<file path="src/rtl/qeciphy_tx_link_arbiter.sv">
// Round-robin arbiter sharing the QECIPHY TX stream, plus the PHY reset / link-up / retrain sequencer.
// Define QECIPHY_ARB_STATS_EN to add per-requester beat counters on stat_beats.
module qeciphy_tx_link_arbiter #(
  parameter int NUM_REQ      = 4,
  parameter int DATA_W       = 64,
  parameter int RST_CYCLES   = 16,
  parameter int LINK_TIMEOUT = 65536,
  parameter int RETRY_WAIT   = 1024
) (
  input  logic                      ACLK,
  input  logic                      rst_n,
  input  logic [NUM_REQ*DATA_W-1:0] req_tdata,
  input  logic [NUM_REQ-1:0]        req_tvalid,
  output logic [NUM_REQ-1:0]        req_tready,
  output logic [DATA_W-1:0]         phy_tdata,
  output logic                      phy_tvalid,
  input  logic                      phy_tready,
  input  logic [3:0]                phy_status,
  input  logic [3:0]                phy_ecode,
  output logic                      phy_arstn,
  output logic                      link_up,
  output logic [7:0]                retrain_cnt
`ifdef QECIPHY_ARB_STATS_EN
  ,
  output logic [NUM_REQ*32-1:0]     stat_beats
`endif
);

  // state      | meaning
  // PHY_RST    | phy_arstn held low for RST_CYCLES
  // WAIT_LINK  | PHY released, waiting for link-up or timeout
  // ACTIVE     | link up, traffic flows
  // ERR_HOLD   | link lost, quiet for RETRY_WAIT before re-reset
  localparam logic [1:0] ST_PHY_RST   = 2'd0;
  localparam logic [1:0] ST_WAIT_LINK = 2'd1;
  localparam logic [1:0] ST_ACTIVE    = 2'd2;
  localparam logic [1:0] ST_ERR_HOLD  = 2'd3;

  localparam int IDX_W = (NUM_REQ > 1) ? $clog2(NUM_REQ) : 1;
  localparam logic [31:0] TC_RST   = 32'(RST_CYCLES - 1);
  localparam logic [31:0] TC_LINK  = 32'(LINK_TIMEOUT - 1);
  localparam logic [31:0] TC_RETRY = 32'(RETRY_WAIT - 1);
  localparam logic [IDX_W-1:0] LAST_IDX = IDX_W'(NUM_REQ - 1);

  logic [1:0]       state;
  logic [31:0]      timer;
  logic [31:0]      elapsed;
  logic             link_ok;
  logic             handshake;
  logic [IDX_W-1:0] rr_ptr;
  logic [IDX_W-1:0] rr_sel;
  logic [IDX_W-1:0] sel;
  logic [IDX_W-1:0] next_ptr;
  logic [IDX_W-1:0] lock_idx;
  logic             lock;

  // Timer counts down from 0 on state entry, so the reset value needs no preload.
  assign elapsed   = 32'd0 - timer;
  assign link_ok   = (phy_status == 4'b0100) && (phy_ecode == 4'b0000);
  assign link_up   = (state == ST_ACTIVE);
  assign phy_tvalid = link_up & (|req_tvalid);
  assign handshake = phy_tvalid & phy_tready;
  assign sel       = lock ? lock_idx : rr_sel;
  assign next_ptr  = (sel == LAST_IDX) ? '0 : sel + 1'b1;

  always_ff @(posedge ACLK or negedge rst_n) begin
    if (!rst_n) begin
      state       <= ST_PHY_RST;
      timer       <= '0;
      phy_arstn   <= 1'b0;
      retrain_cnt <= '0;
    end else begin
      timer <= timer - 32'd1;
      case (state)
        ST_PHY_RST: begin
          if (elapsed == TC_RST) begin
            state     <= ST_WAIT_LINK;
            timer     <= '0;
            phy_arstn <= 1'b1;
          end
        end
        ST_WAIT_LINK: begin
          if (link_ok) begin
            state <= ST_ACTIVE;
            timer <= '0;
          end else if (elapsed == TC_LINK) begin
            state     <= ST_PHY_RST;
            timer     <= '0;
            phy_arstn <= 1'b0;
            if (retrain_cnt != 8'hFF) retrain_cnt <= retrain_cnt + 8'd1;
          end
        end
        ST_ACTIVE: begin
          timer <= '0;
          if (!link_ok) begin
            state <= ST_ERR_HOLD;
            if (retrain_cnt != 8'hFF) retrain_cnt <= retrain_cnt + 8'd1;
          end
        end
        ST_ERR_HOLD: begin
          if (elapsed == TC_RETRY) begin
            state     <= ST_PHY_RST;
            timer     <= '0;
            phy_arstn <= 1'b0;
          end
        end
        default: begin
          state     <= ST_PHY_RST;
          timer     <= '0;
          phy_arstn <= 1'b0;
        end
      endcase
    end
  end

  // Lock freezes the selection while a beat is stalled so tdata stays stable.
  always_ff @(posedge ACLK or negedge rst_n) begin
    if (!rst_n) begin
      rr_ptr   <= '0;
      lock     <= 1'b0;
      lock_idx <= '0;
    end else begin
      if (handshake) rr_ptr <= next_ptr;
      if (!link_up || !link_ok || handshake) begin
        lock <= 1'b0;
      end else if (phy_tvalid) begin
        lock     <= 1'b1;
        lock_idx <= sel;
      end
    end
  end

  always_comb begin
    logic [IDX_W-1:0] idx;
    logic             found;
    int               j;
    rr_sel = rr_ptr;
    found  = 1'b0;
    idx    = '0;
    j      = 0;
    for (int k = 0; k < NUM_REQ; k++) begin
      j = int'(rr_ptr) + k;
      if (j >= NUM_REQ) j = j - NUM_REQ;
      idx = IDX_W'(j);
      if (!found && req_tvalid[idx]) begin
        rr_sel = idx;
        found  = 1'b1;
      end
    end
  end

  always_comb begin
    phy_tdata  = '0;
    req_tready = '0;
    for (int i = 0; i < NUM_REQ; i++) begin
      if (sel == IDX_W'(i)) begin
        phy_tdata     = req_tdata[i*DATA_W +: DATA_W];
        req_tready[i] = link_up & phy_tready;
      end
    end
  end

`ifdef QECIPHY_ARB_STATS_EN
  always_ff @(posedge ACLK or negedge rst_n) begin
    if (!rst_n) begin
      stat_beats <= '0;
    end else if (handshake) begin
      for (int i = 0; i < NUM_REQ; i++) begin
        if (sel == IDX_W'(i)) stat_beats[i*32 +: 32] <= stat_beats[i*32 +: 32] + 32'd1;
      end
    end
  end
`endif

endmodule

</file>
<file path="config.mk">
export PLATFORM = asap7
export DESIGN_NAME = qeciphy_tx_link_arbiter
export DESIGN_NICKNAME = d
export VERILOG_FILES = /design/src/rtl/qeciphy_tx_link_arbiter.sv
export SDC_FILE = /design/constraint.sdc
export NUM_CORES = 1
export LEC_CHECK = 0
export BUFFER_PORTS_ARGS = -buffer_cell BUFx2_ASAP7_75t_R
export CAP_MARGIN = 0
export CORE_MARGIN = 1
export CORE_UTILIZATION = 50
export CORNER = TC
export CTS_CLUSTER_SIZE = 25
export DETAILED_ROUTE_END_ITERATION = 7
export MAX_ROUTING_LAYER = M5
export PLACE_DENSITY = 0.86
export SYNTH_ARGS = -nofsm -noshare
export SYNTH_HDL_FRONTEND = slang
export SYNTH_SLANG_ARGS = --single-unit
export TNS_END_PERCENT = 50
</file>
<file path="constraint.sdc">
# times in ps, capacitances in fF
create_clock -name ACLK -period 894 [get_ports ACLK]
set_clock_uncertainty 20 [all_clocks]
set_input_delay 89.4 -clock ACLK [delete_from_list [all_inputs] [get_ports ACLK]]
set_output_delay 89.4 -clock ACLK [all_outputs]
set_load 0.5 [all_outputs]
</file>
==> flow_metrics.tcl, run 1 <==
set metrics [dict create \
    synthesis.instances 792 \
    overflow 0 \
    detailroute.via_count 8662 \
    postRouteAntennaNets 0 \
    pwr_density_cell_mw_per_mm2 1560 \
    critical_path_cell_with_the_highest_stage_delay "AOI21x1_ASAP7_75t_R" \
    reg2reg_from "timer[0]" \
    cts-root-to-sink-buffers 2 \
    finalWirelength_mm 2.78 \
    post_synth_instance_area_um2 88.4 \
    grt_setup_unrepaired "no" \
    totalPowerFinal_mw 0.179 \
    final.setup.worst_slack_ps 207 \
    cts_tree "done" \
    ir_worst_vdd_mv 0.861 \
    grt_pass1_vias 7888 \
    dp_slack_ps 289 \
    pwr-share-clk_pct 19.3 \
    worst_setup_path_start_kind "flip-flop" \
    cp_max_fo 106 \
    die_w_um 15.3 \
    avgSynthCellArea_um2 0.112 \
    num-nets-final 1411 \
    cts.reportedPaths.clkPinSlew_ps 30 \
    cp.buffers_inverters 3 \
    post_cts.resized_instances 0 \
    cp_cell_instances "INVx1, AND3x1, AO221x1, OA211x2, AOI21x1, BUFx6f, AND2x2, AO21x1, AND2x2, AO21x1, BUFx2" \
    regToRegEndpoint "timer[30]" \
    maximum_number_of_pins_on_one_net_before_global_route_repair 131 \
    cp_top_family "compound AO/OA/AOI/OAI gates" \
    cap_violations 0 \
    worst-slew-pin-transition_ps 293 \
    skew_pair_late_insertion_delay_ps 60 \
    num_rows 48 \
    detail_route.iter0.violations 323 \
    clock.fmax_mhz 1460 \
    setup_total_negative_slack_ps 0 \
    critical_path_required_ps 785 \
    cts_root_buffer "BUFx4_ASAP7_75t_R" \
    seq_power_share_pct 28.9 \
    total_switching_power_mw 0.0571 \
    p_int_mw 0.122 \
    crit_path_end_kind "output port" \
    timing.final.hold_violations 0 \
    cp_data_arrival_time_ps 577 \
    final_min_period_over_clock_period_pct 76.8 \
    cts_buffers 5 \
    slowest_delay_ps 81 \
    fp.coreArea_um2 171 \
    total_leakage_power_nw 106 \
    synth-async-reset-ratio_pct 100 \
    initial_core_util_pct 51.5 \
    grt_pass1_wl_mm 4.14 \
    detailed_router_iteration_count_before_antenna_repair 4 \
    antenna_cells 0 \
    post_synthesis_sequential_area_ratio_pct 20.6 \
    final_number_of_setup_violating_endpoints 0 \
    io_buffer_count 349 \
    synth_warnings 1 \
    hold-worst-slack_ps 46.9 \
    relSlewSlack_pct 8.39 \
    post_drt_via_cell_ratio 7.00 \
    place.detailed.hpwl_mm 2.28 \
    worstHoldPathType "input pin to async pin" \
    post-route-min-period_ps 687 \
    cp-endpoint "phy_tdata[57]" \
    worst_r2r_path_depth 9 \
    r2r_slack_ps 281 \
    critical_path_depth 11 \
    number_of_pins_exceeding_their_max_slew_limit_in_the_final_report 0 \
    comb_power_share_pct 51.7 \
    place.gp.congestion 0.677 \
    dieArea_um2 234 \
    synth.distinct_cells 36 \
    syn_to_final_growth_pct 30.2 \
    synth-main-ff-cell "DFFASRHQNx1_ASAP7_75t_R" \
    swShare_pct 31.9 \
    path_class "flip-flop to output port" \
    clock_sink_count 48 \
    io_pins 350 \
    postCtsSetupBuffers 0 \
    post-route-util_pct 67.1 \
    post_drt_wl_per_cell_um 2.25 \
    status "completed" \
    detail_route.drc_violations 0 \
    track_usage_pct 18.0 \
    layout-drive-gt1-share_pct 57.8 \
    die_height_um 15.3 \
    cts_htree_levels 2 \
    worst_setup_path_startpoint "rr_ptr[1]" \
    synth_seq_cells 48 \
    hold_buffers 0 \
]
-- routing by layer --
| metal | vias to the layer above | routed length, um | GRT usage [%] |
|---|---|---|---|
| M6 | 0 | 0 | - |
| M7 | - | 0 | - |
| M4 | 259 | 520 | 5.68 |
| M3 | 765 | 1120 | 24.5 |
| M1 | 3373 | - | - |
| M5 | 0 | 325 | 8.10 |
| M2 | 4265 | 822 | 30.2 |
-- synthesized netlist by cell type, types with 11 or more instances --
library cell	count	area share [%]
AND5x1_ASAP7_75t_R	11	1.5
XNOR2x2_ASAP7_75t_R	25	4.5
INVx1_ASAP7_75t_R	36	1.8
AND2x2_ASAP7_75t_R	210	21
BUFx2_ASAP7_75t_R	45	3.7
DFFASRHQNx1_ASAP7_75t_R	48	21
OA21x2_ASAP7_75t_R	13	1.5
AND3x1_ASAP7_75t_R	35	3.5
NOR2x1_ASAP7_75t_R	14	1.4
NAND2x1_ASAP7_75t_R	16	1.6
AND4x1_ASAP7_75t_R	27	3.1
AND2x4_ASAP7_75t_R	23	3.8
AO21x1_ASAP7_75t_R	203	20
-- logic make-up after synthesis --
| kind of cell | after synthesis | synth area share [%] |
|---|---|---|
| AOI/OAI and AO/OA | 242 | 25.7 |
| xor gates and xnor gates | 31 | 5.63 |
| other | 1 | 0.0495 |
| and+or+nand+nor | 376 | 40.8 |
| buffers and inverters | 94 | 7.24 |
| DFF | 48 | 20.6 |
-- power groups by stage --
| stage | combinational (mW) | clock [mW] | sequential, mW |
|---|---|---|---|
| after floorplan | 0.0562 | 0 | 0.0537 |
| after global placement | 0.0914 | 0 | 0.0537 |
| after detailed placement | 0.0920 | 0 | 0.0537 |
| after CTS | 0.0923 | 0.0351 | 0.0519 |
| after global routing | 0.0966 | 0.0370 | 0.0518 |
| final | 0.0927 | 0.0347 | 0.0519 |
-- cell usage in the layout, fill, tap and decap left out, types with 10 or more instances in the layout --
cell and n:
OA21x2_ASAP7_75t_R 13, AND5x1_ASAP7_75t_R 11, AND3x1_ASAP7_75t_R 35, NAND2x1_ASAP7_75t_R 16
TIEHIx1_ASAP7_75t_R 48, DFFASRHQNx1_ASAP7_75t_R 48, AO21x1_ASAP7_75t_R 201, AOI21x1_ASAP7_75t_R 10
INVx1_ASAP7_75t_R 36, AND2x2_ASAP7_75t_R 210, AND2x4_ASAP7_75t_R 23, NOR2x1_ASAP7_75t_R 14
BUFx2_ASAP7_75t_R 349, AND4x1_ASAP7_75t_R 27, XNOR2x2_ASAP7_75t_R 25
-- worst register-to-register path: stages (launching register included) --
cell                     delay [ps]
DFFASRHQNx1_ASAP7_75t_R          83
AND4x1_ASAP7_75t_R               83
AND4x1_ASAP7_75t_R               72
AND5x1_ASAP7_75t_R               51
XOR2x2_ASAP7_75t_R               30
OR5x1_ASAP7_75t_R                52
OR5x1_ASAP7_75t_R                52
AND3x1_ASAP7_75t_R               21
OR3x2_ASAP7_75t_R                90
AND2x4_ASAP7_75t_R               55
-- layout make-up --
| cell class | instances | area (um2) |
|---|---|---|
| inverters | 36 | 1.57 |
| repair buffers | 352 | 25.8 |
| clock inverters | 3 | 0.277 |
| well taps | 96 | 2.80 |
| fillers | 1001 | 56.4 |
| multi-input cells | 649 | 63.8 |
| tie cells | 48 | 2.10 |
| clock buffers | 5 | 0.510 |
| flip-flops and latches | 48 | 18.2 |
-- state kept, by name, indices dropped and copies added, names as in the netlist --
signal,cells
rr_ptr,2
retrain_cnt,8
phy_arstn,1
lock_idx,2
lock,1
state,2
timer,32
-- worst min path at each step --
stage                         from             end  cells after the start
floorplan           retrain_cnt[6]  retrain_cnt[6]                      1
global placement    retrain_cnt[6]  retrain_cnt[6]                      1
detailed placement  retrain_cnt[6]  retrain_cnt[6]                      1
CTS                 retrain_cnt[6]  retrain_cnt[6]                      1
global route        retrain_cnt[6]  retrain_cnt[6]                      1
finish                       rst_n       timer[22]                      1
-- metrics by stage --
step / instances / area [um2]
floorplan: 839 / 90.4
global placement: 1229 / 114
detailed placement: 1229 / 114
CTS: 1237 / 115
global route: 1237 / 115
finish: 1237 / 115
Power figures use the tool's default switching activity.
==> run 2: changes to the inputs <==
--- a/config.mk
+++ b/config.mk
@@ -8,12 +8,12 @@
 export BUFFER_PORTS_ARGS = -buffer_cell BUFx2_ASAP7_75t_R
 export CAP_MARGIN = 0
 export CORE_MARGIN = 1
-export CORE_UTILIZATION = 50
+export CORE_UTILIZATION = 44
 export CORNER = TC
 export CTS_CLUSTER_SIZE = 25
 export DETAILED_ROUTE_END_ITERATION = 7
 export MAX_ROUTING_LAYER = M5
-export PLACE_DENSITY = 0.86
+export PLACE_DENSITY = 0.8
 export SYNTH_ARGS = -nofsm -noshare
 export SYNTH_HDL_FRONTEND = slang
 export SYNTH_SLANG_ARGS = --single-unit
==> constraint.sdc (replaced) <==
# times in ps, capacitances in fF
create_clock -name ACLK -period 560 [get_ports ACLK]
set_clock_uncertainty 20 [all_clocks]
set_input_delay 56 -clock ACLK [delete_from_list [all_inputs] [get_ports ACLK]]
set_output_delay 56 -clock ACLK [all_outputs]
set_load 0.5 [all_outputs]
==> flow_metrics.tcl, run 2 (synthesis results as in run 1) <==
set metrics [dict create \
    total_switching_power_mw 0.0906 \
    maximum_number_of_pins_on_one_net_before_global_route_repair 93 \
    detail_route.iter0.violations 284 \
    finalWirelength_mm 2.82 \
    number_of_pins_exceeding_their_max_slew_limit_in_the_final_report 0 \
    syn_to_final_growth_pct 32.9 \
    die_w_um 16.2 \
    postRouteAntennaNets 0 \
    cts_htree_levels 2 \
    postCtsSetupBuffers 0 \
    dieArea_um2 262 \
    setup_total_negative_slack_ps 0 \
    critical_path_cell_with_the_highest_stage_delay "DFFASRHQNx1_ASAP7_75t_R" \
    swShare_pct 30.5 \
    skew_pair_late_insertion_delay_ps 59 \
    registers.top_by_ff_count "timer" \
    hold_buffers 0 \
    clock.fmax_mhz 1830 \
    overflow 0 \
    crit_path_end_kind "output port" \
    worst_setup_path_start_kind "flip-flop" \
    cts-root-to-sink-buffers 2 \
    nFillCells 1146 \
    totalPowerFinal_mw 0.298 \
    io_pins 350 \
    mostFrequentLayoutCell "BUFx2_ASAP7_75t_R" \
    die_height_um 16.2 \
    track_usage_pct 16.2 \
    post_drt_wl_per_cell_um 2.22 \
    highest_count_cells_in_the_layout_ignoring_fill_and_taps "349 x BUFx2_ASAP7_75t_R, 210 x AND2x2_ASAP7_75t_R, 201 x AO21x1_ASAP7_75t_R, 48 x DFFASRHQNx1_ASAP7_75t_R, 48 x TIEHIx1_ASAP7_75t_R" \
    relSlewSlack_pct 35.2 \
    final_number_of_setup_violating_endpoints 0 \
    final.setup.worst_slack_ps 12.5 \
    post-route-min-period_ps 547 \
    detailroute.wirelength.m4_um 455 \
    detail_route.drc_violations 0 \
    cts_root_buffer "BUFx4_ASAP7_75t_R" \
    cp_cell_instances "INVx1, AND3x1, AO221x1, OA211x2, AOI21x1, BUFx6f, AND2x2, AO21x1, AND2x2, AO21x1, BUFx2" \
    grt_pass1_wl_mm 4.22 \
    antenna_cells 0 \
    grt_setup_unrepaired "no" \
    worstHoldPathType "input pin to async pin" \
    timing.final.hold_violations 0 \
    num-nets-final 1432 \
    finalNonFillerCells 1266 \
    clock_sink_count 48 \
    status "completed" \
    detailed_router_iteration_count_before_antenna_repair 4 \
    dp_slack_ps 15.2 \
    cts_tree "done" \
    place.gp.congestion 0.665 \
    final_min_period_over_clock_period_pct 97.8 \
    cts_buffers 5 \
    cp_max_fo 92 \
    ir_worst_vdd_mv 1.17 \
    comb_power_share_pct 50.1 \
    fp.coreArea_um2 198 \
    pwr-share-clk_pct 22.0 \
    route.m3.wl_mm 1.21 \
    cts.reportedPaths.clkPinSlew_ps 28 \
    grt_pass1_vias 8076 \
    detailroute.via_count 8773 \
    slowest_delay_ps 78 \
    seq_power_share_pct 27.8 \
    pwr_density_cell_mw_per_mm2 2530 \
    place.detailed.hpwl_mm 2.33 \
    num_rows 52 \
    layout-drive-gt1-share_pct 58.8 \
    hold-worst-slack_ps 14.0 \
    p_int_mw 0.207 \
    cap_violations 0 \
    cp_data_arrival_time_ps 471 \
    post_drt_via_cell_ratio 6.93 \
    critical_path_required_ps 484 \
    worst-slew-pin-transition_ps 207 \
    post-place-cells 1258 \
    initial_core_util_pct 44.7 \
    wl_m2_um 877 \
    largest_reg_flops 32 \
    io_buffer_count 349 \
    total_leakage_power_nw 110 \
    path_class "flip-flop to output port" \
    biggestRegsByFlops "timer x32, retrain_cnt x8" \
]
run 2: changes by cell type in the layout (fill, tap and decap cells not counted), sizes merged:
cell	delta
BUF	+23
INV	-2
run 2: area by class of cell:
| cell class | count | area [um2] | share of cell area [%] |
|---|---|---|---|
| clock buffer | 7 | 0.889 | 0.757 |
| clock inverter | 1 | 0.117 | 0.0993 |
| tie | 48 | 2.10 | 1.79 |
| sequential | 48 | 18.2 | 15.5 |
| tap | 104 | 3.03 | 2.58 |
| multi-input combinational | 649 | 63.8 | 54.3 |
| timing repair buffer | 373 | 27.7 | 23.6 |
| inverter | 36 | 1.57 | 1.34 |
run 2: final timing paths:
check,startpoint,to,slack [ps],depth (start not counted)
min in group ACLK,phy_tready,rr_ptr[0],20,3
min,rst_n,timer[16],14,1
min reg2reg,retrain_cnt[6],retrain_cnt[6],48,1
max in group asynchronous,rst_n,rr_ptr[1],466,1
max,rr_ptr[1],phy_tdata[47],13,11
max reg2reg,timer[0],timer[9],19,11
run 2: critical path: cells and delay by family (launching register included):
kind | cells | cell delay (ps)
AO/OA/AOI/OAI | 5 | 108
buffers and inverters | 3 | 81
flip-flops | 1 | 78
AND/OR/NAND/NOR | 3 | 98
run 2: timing repair:
item / CTS / global route
gates resized for setup: 0 / 2
setup endpoints to repair: 0 / 5
endpoints found under the hold margin: 0 / 0
run 2: routing by layer:
metal	track usage, %	part of all wire [%]	up-vias
M2	27.2	31	4395
M4	4.54	16	227
M1	-	-	3415
M5	5.69	9.6	0
M3	23.8	43	736
M6	-	0	0
M7	-	0	-
run 2: power groups by stage:
stage | sequential [mW] | combinational (mW) | clock, mW
finish | 0.0828 | 0.149 | 0.0656
global route | 0.0828 | 0.156 | 0.0688
CTS | 0.0829 | 0.149 | 0.0659
detailed placement | 0.0857 | 0.149 | 0
global placement | 0.0857 | 0.148 | 0
floorplan | 0.0856 | 0.0896 | 0
run 2: metrics by stage:
| step | util, % | cell area [um2] |
|---|---|---|
| finish | 59.4 | 117 |
| global route | 59.4 | 117 |
| CTS | 59.3 | 117 |
| detailed placement | 58.8 | 116 |
| global placement | 58.8 | 116 |
| floorplan | - | 90.4 |
==> run 3: changes to the inputs <==
--- a/config.mk
+++ b/config.mk
@@ -7,6 +7,7 @@
 export LEC_CHECK = 0
 export BUFFER_PORTS_ARGS = -buffer_cell BUFx2_ASAP7_75t_R
 export CAP_MARGIN = 0
+export CORE_ASPECT_RATIO = 1.2
 export CORE_MARGIN = 1
 export CORE_UTILIZATION = 44
 export CORNER = TC
==> flow_metrics.tcl, run 3 (synthesis results as in run 1) <==
set metrics [dict create \
    dp_slack_ps 36.2 \
    post_drt_via_cell_ratio 6.96 \
    maximum_number_of_pins_on_one_net_before_global_route_repair 49 \
    pwr_density_cell_mw_per_mm2 2530 \
    initial_core_util_pct 44.5 \
    cp_top_family "compound AO/OA/AOI/OAI gates" \
    cts-root-to-sink-buffers 2 \
    grt_pass1_vias 8033 \
    cts_htree_levels 2 \
    registers.top_by_ff_count "timer" \
    postRouteAntennaNets 0 \
    ir_worst_vdd_mv 1.00 \
    cts_buffers 5 \
    die_w_um 14.9 \
    path_class "flip-flop to output port" \
    detailed_router_iteration_count_before_antenna_repair 3 \
    overflow 0 \
    num_rows 57 \
    cts.reportedPaths.clkPinSlew_ps 30 \
    crit_path_end_kind "output port" \
    hold_buffers 0 \
    critical_path_required_ps 484 \
    io_pins 350 \
    biggestRegsByFlops "timer x32, retrain_cnt x8" \
    place.detailed.hpwl_mm 2.41 \
    number_of_pins_exceeding_their_max_slew_limit_in_the_final_report 0 \
    postCtsSetupBuffers 0 \
    track_usage_pct 16.6 \
    cts_root_buffer "BUFx4_ASAP7_75t_R" \
    num-nets-final 1440 \
    critical_path_cell_with_the_highest_stage_delay "DFFASRHQNx1_ASAP7_75t_R" \
    clock_sink_count 48 \
    total_leakage_power_nw 112 \
    final_min_period_over_clock_period_pct 96.5 \
    finalWirelength_mm 2.90 \
    io_buffer_count 349 \
    clock.fmax_mhz 1850 \
    worstHoldPathType "input pin to async pin" \
    die_height_um 17.5 \
    hold-worst-slack_ps 12.3 \
    setup_total_negative_slack_ps 0 \
    cp.buffers_inverters 3 \
    detailroute.via_count 8942 \
    syn_to_final_growth_pct 34.4 \
    layout-drive-gt1-share_pct 58.9 \
    grt_setup_unrepaired "no" \
    totalPowerFinal_mw 0.300 \
    grt_pass1_wl_mm 4.29 \
    cts_tree "done" \
    slowest_delay_ps 77 \
    post_drt_wl_per_cell_um 2.26 \
    place.gp.congestion 0.717 \
    cap_violations 0 \
    largest_reg_flops 32 \
    cp_data_arrival_time_ps 464 \
    finalNonFillerCells 1284 \
    cp_cell_instances "INVx1, AND3x1, AO221x1, OA211x2, AOI21x1, BUFx6f, AND2x2, AO21x1, AND2x2, AO21x1, BUFx2" \
    final.setup.worst_slack_ps 19.6 \
    cp_max_fo 22 \
    timing.final.hold_violations 0 \
    final_number_of_setup_violating_endpoints 0 \
    skew_pair_late_insertion_delay_ps 59 \
    dieArea_um2 262 \
    highest_count_cells_in_the_layout_ignoring_fill_and_taps "349 x BUFx2_ASAP7_75t_R, 210 x AND2x2_ASAP7_75t_R, 201 x AO21x1_ASAP7_75t_R, 48 x DFFASRHQNx1_ASAP7_75t_R, 48 x TIEHIx1_ASAP7_75t_R" \
    fp.coreArea_um2 199 \
    detail_route.drc_violations 0 \
    mostFrequentLayoutCell "BUFx2_ASAP7_75t_R" \
    status "completed" \
    worst-slew-pin-transition_ps 220 \
    relSlewSlack_pct 31.2 \
    post-place-cells 1276 \
    post-route-min-period_ps 540 \
    post_cts.resized_instances 0 \
    antenna_cells 0 \
    detail_route.iter0.violations 244 \
    worst_setup_path_start_kind "flip-flop" \
]
run 3: final timing paths:
kind | from | endpoint | slack [ps] | cells after the start
max in group asynchronous | rst_n | lock_idx[1] | 458 | 1
worst min-delay path | rst_n | timer[24] | 12 | 1
worst min register to register | retrain_cnt[6] | retrain_cnt[6] | 49 | 1
min in group ACLK | phy_tready | rr_ptr[0] | 20 | 3
worst max register to register | timer[7] | retrain_cnt[5] | 28 | 9
worst max-delay path | rr_ptr[1] | phy_tdata[35] | 20 | 11
run 3: layout make-up:
class | count | area [um2]
Inverter | 36 | 1.57
Multi-Input combinational cell | 649 | 63.8
Timing Repair Buffer | 381 | 28.8
Tie cell | 48 | 2.10
Clock inverter | 1 | 0.117
Sequential cell | 48 | 18.2
Clock buffer | 7 | 0.889
Fill cell | 1115 | 79.8
Tap cell | 114 | 3.32
run 3: per-stage QoR:
stage               util [%]  cell area (um2)
detailed placement      59.3              118
global placement        59.3              118
global route            59.8              119
finish                  59.8              119
floorplan                  -             90.4
CTS                     59.8              119
run 3: metal layers:
| layer | up-vias | global-route usage, % | routed length (um) |
|---|---|---|---|
| M2 | 4543 | 30.0 | 995 |
| M1 | 3431 | - | - |
| M4 | 204 | 4.57 | 475 |
| M3 | 764 | 23.4 | 1200 |
| M7 | - | - | 0 |
| M5 | 0 | 4.84 | 234 |
| M6 | 0 | - | 0 |
run 3: where the power goes:
group	switching, mW	internal, mW
Sequential	0	0.0828
Combinational	0.0571	0.0947
Clock	0.0345	0.0310
Total	0.0916	0.208
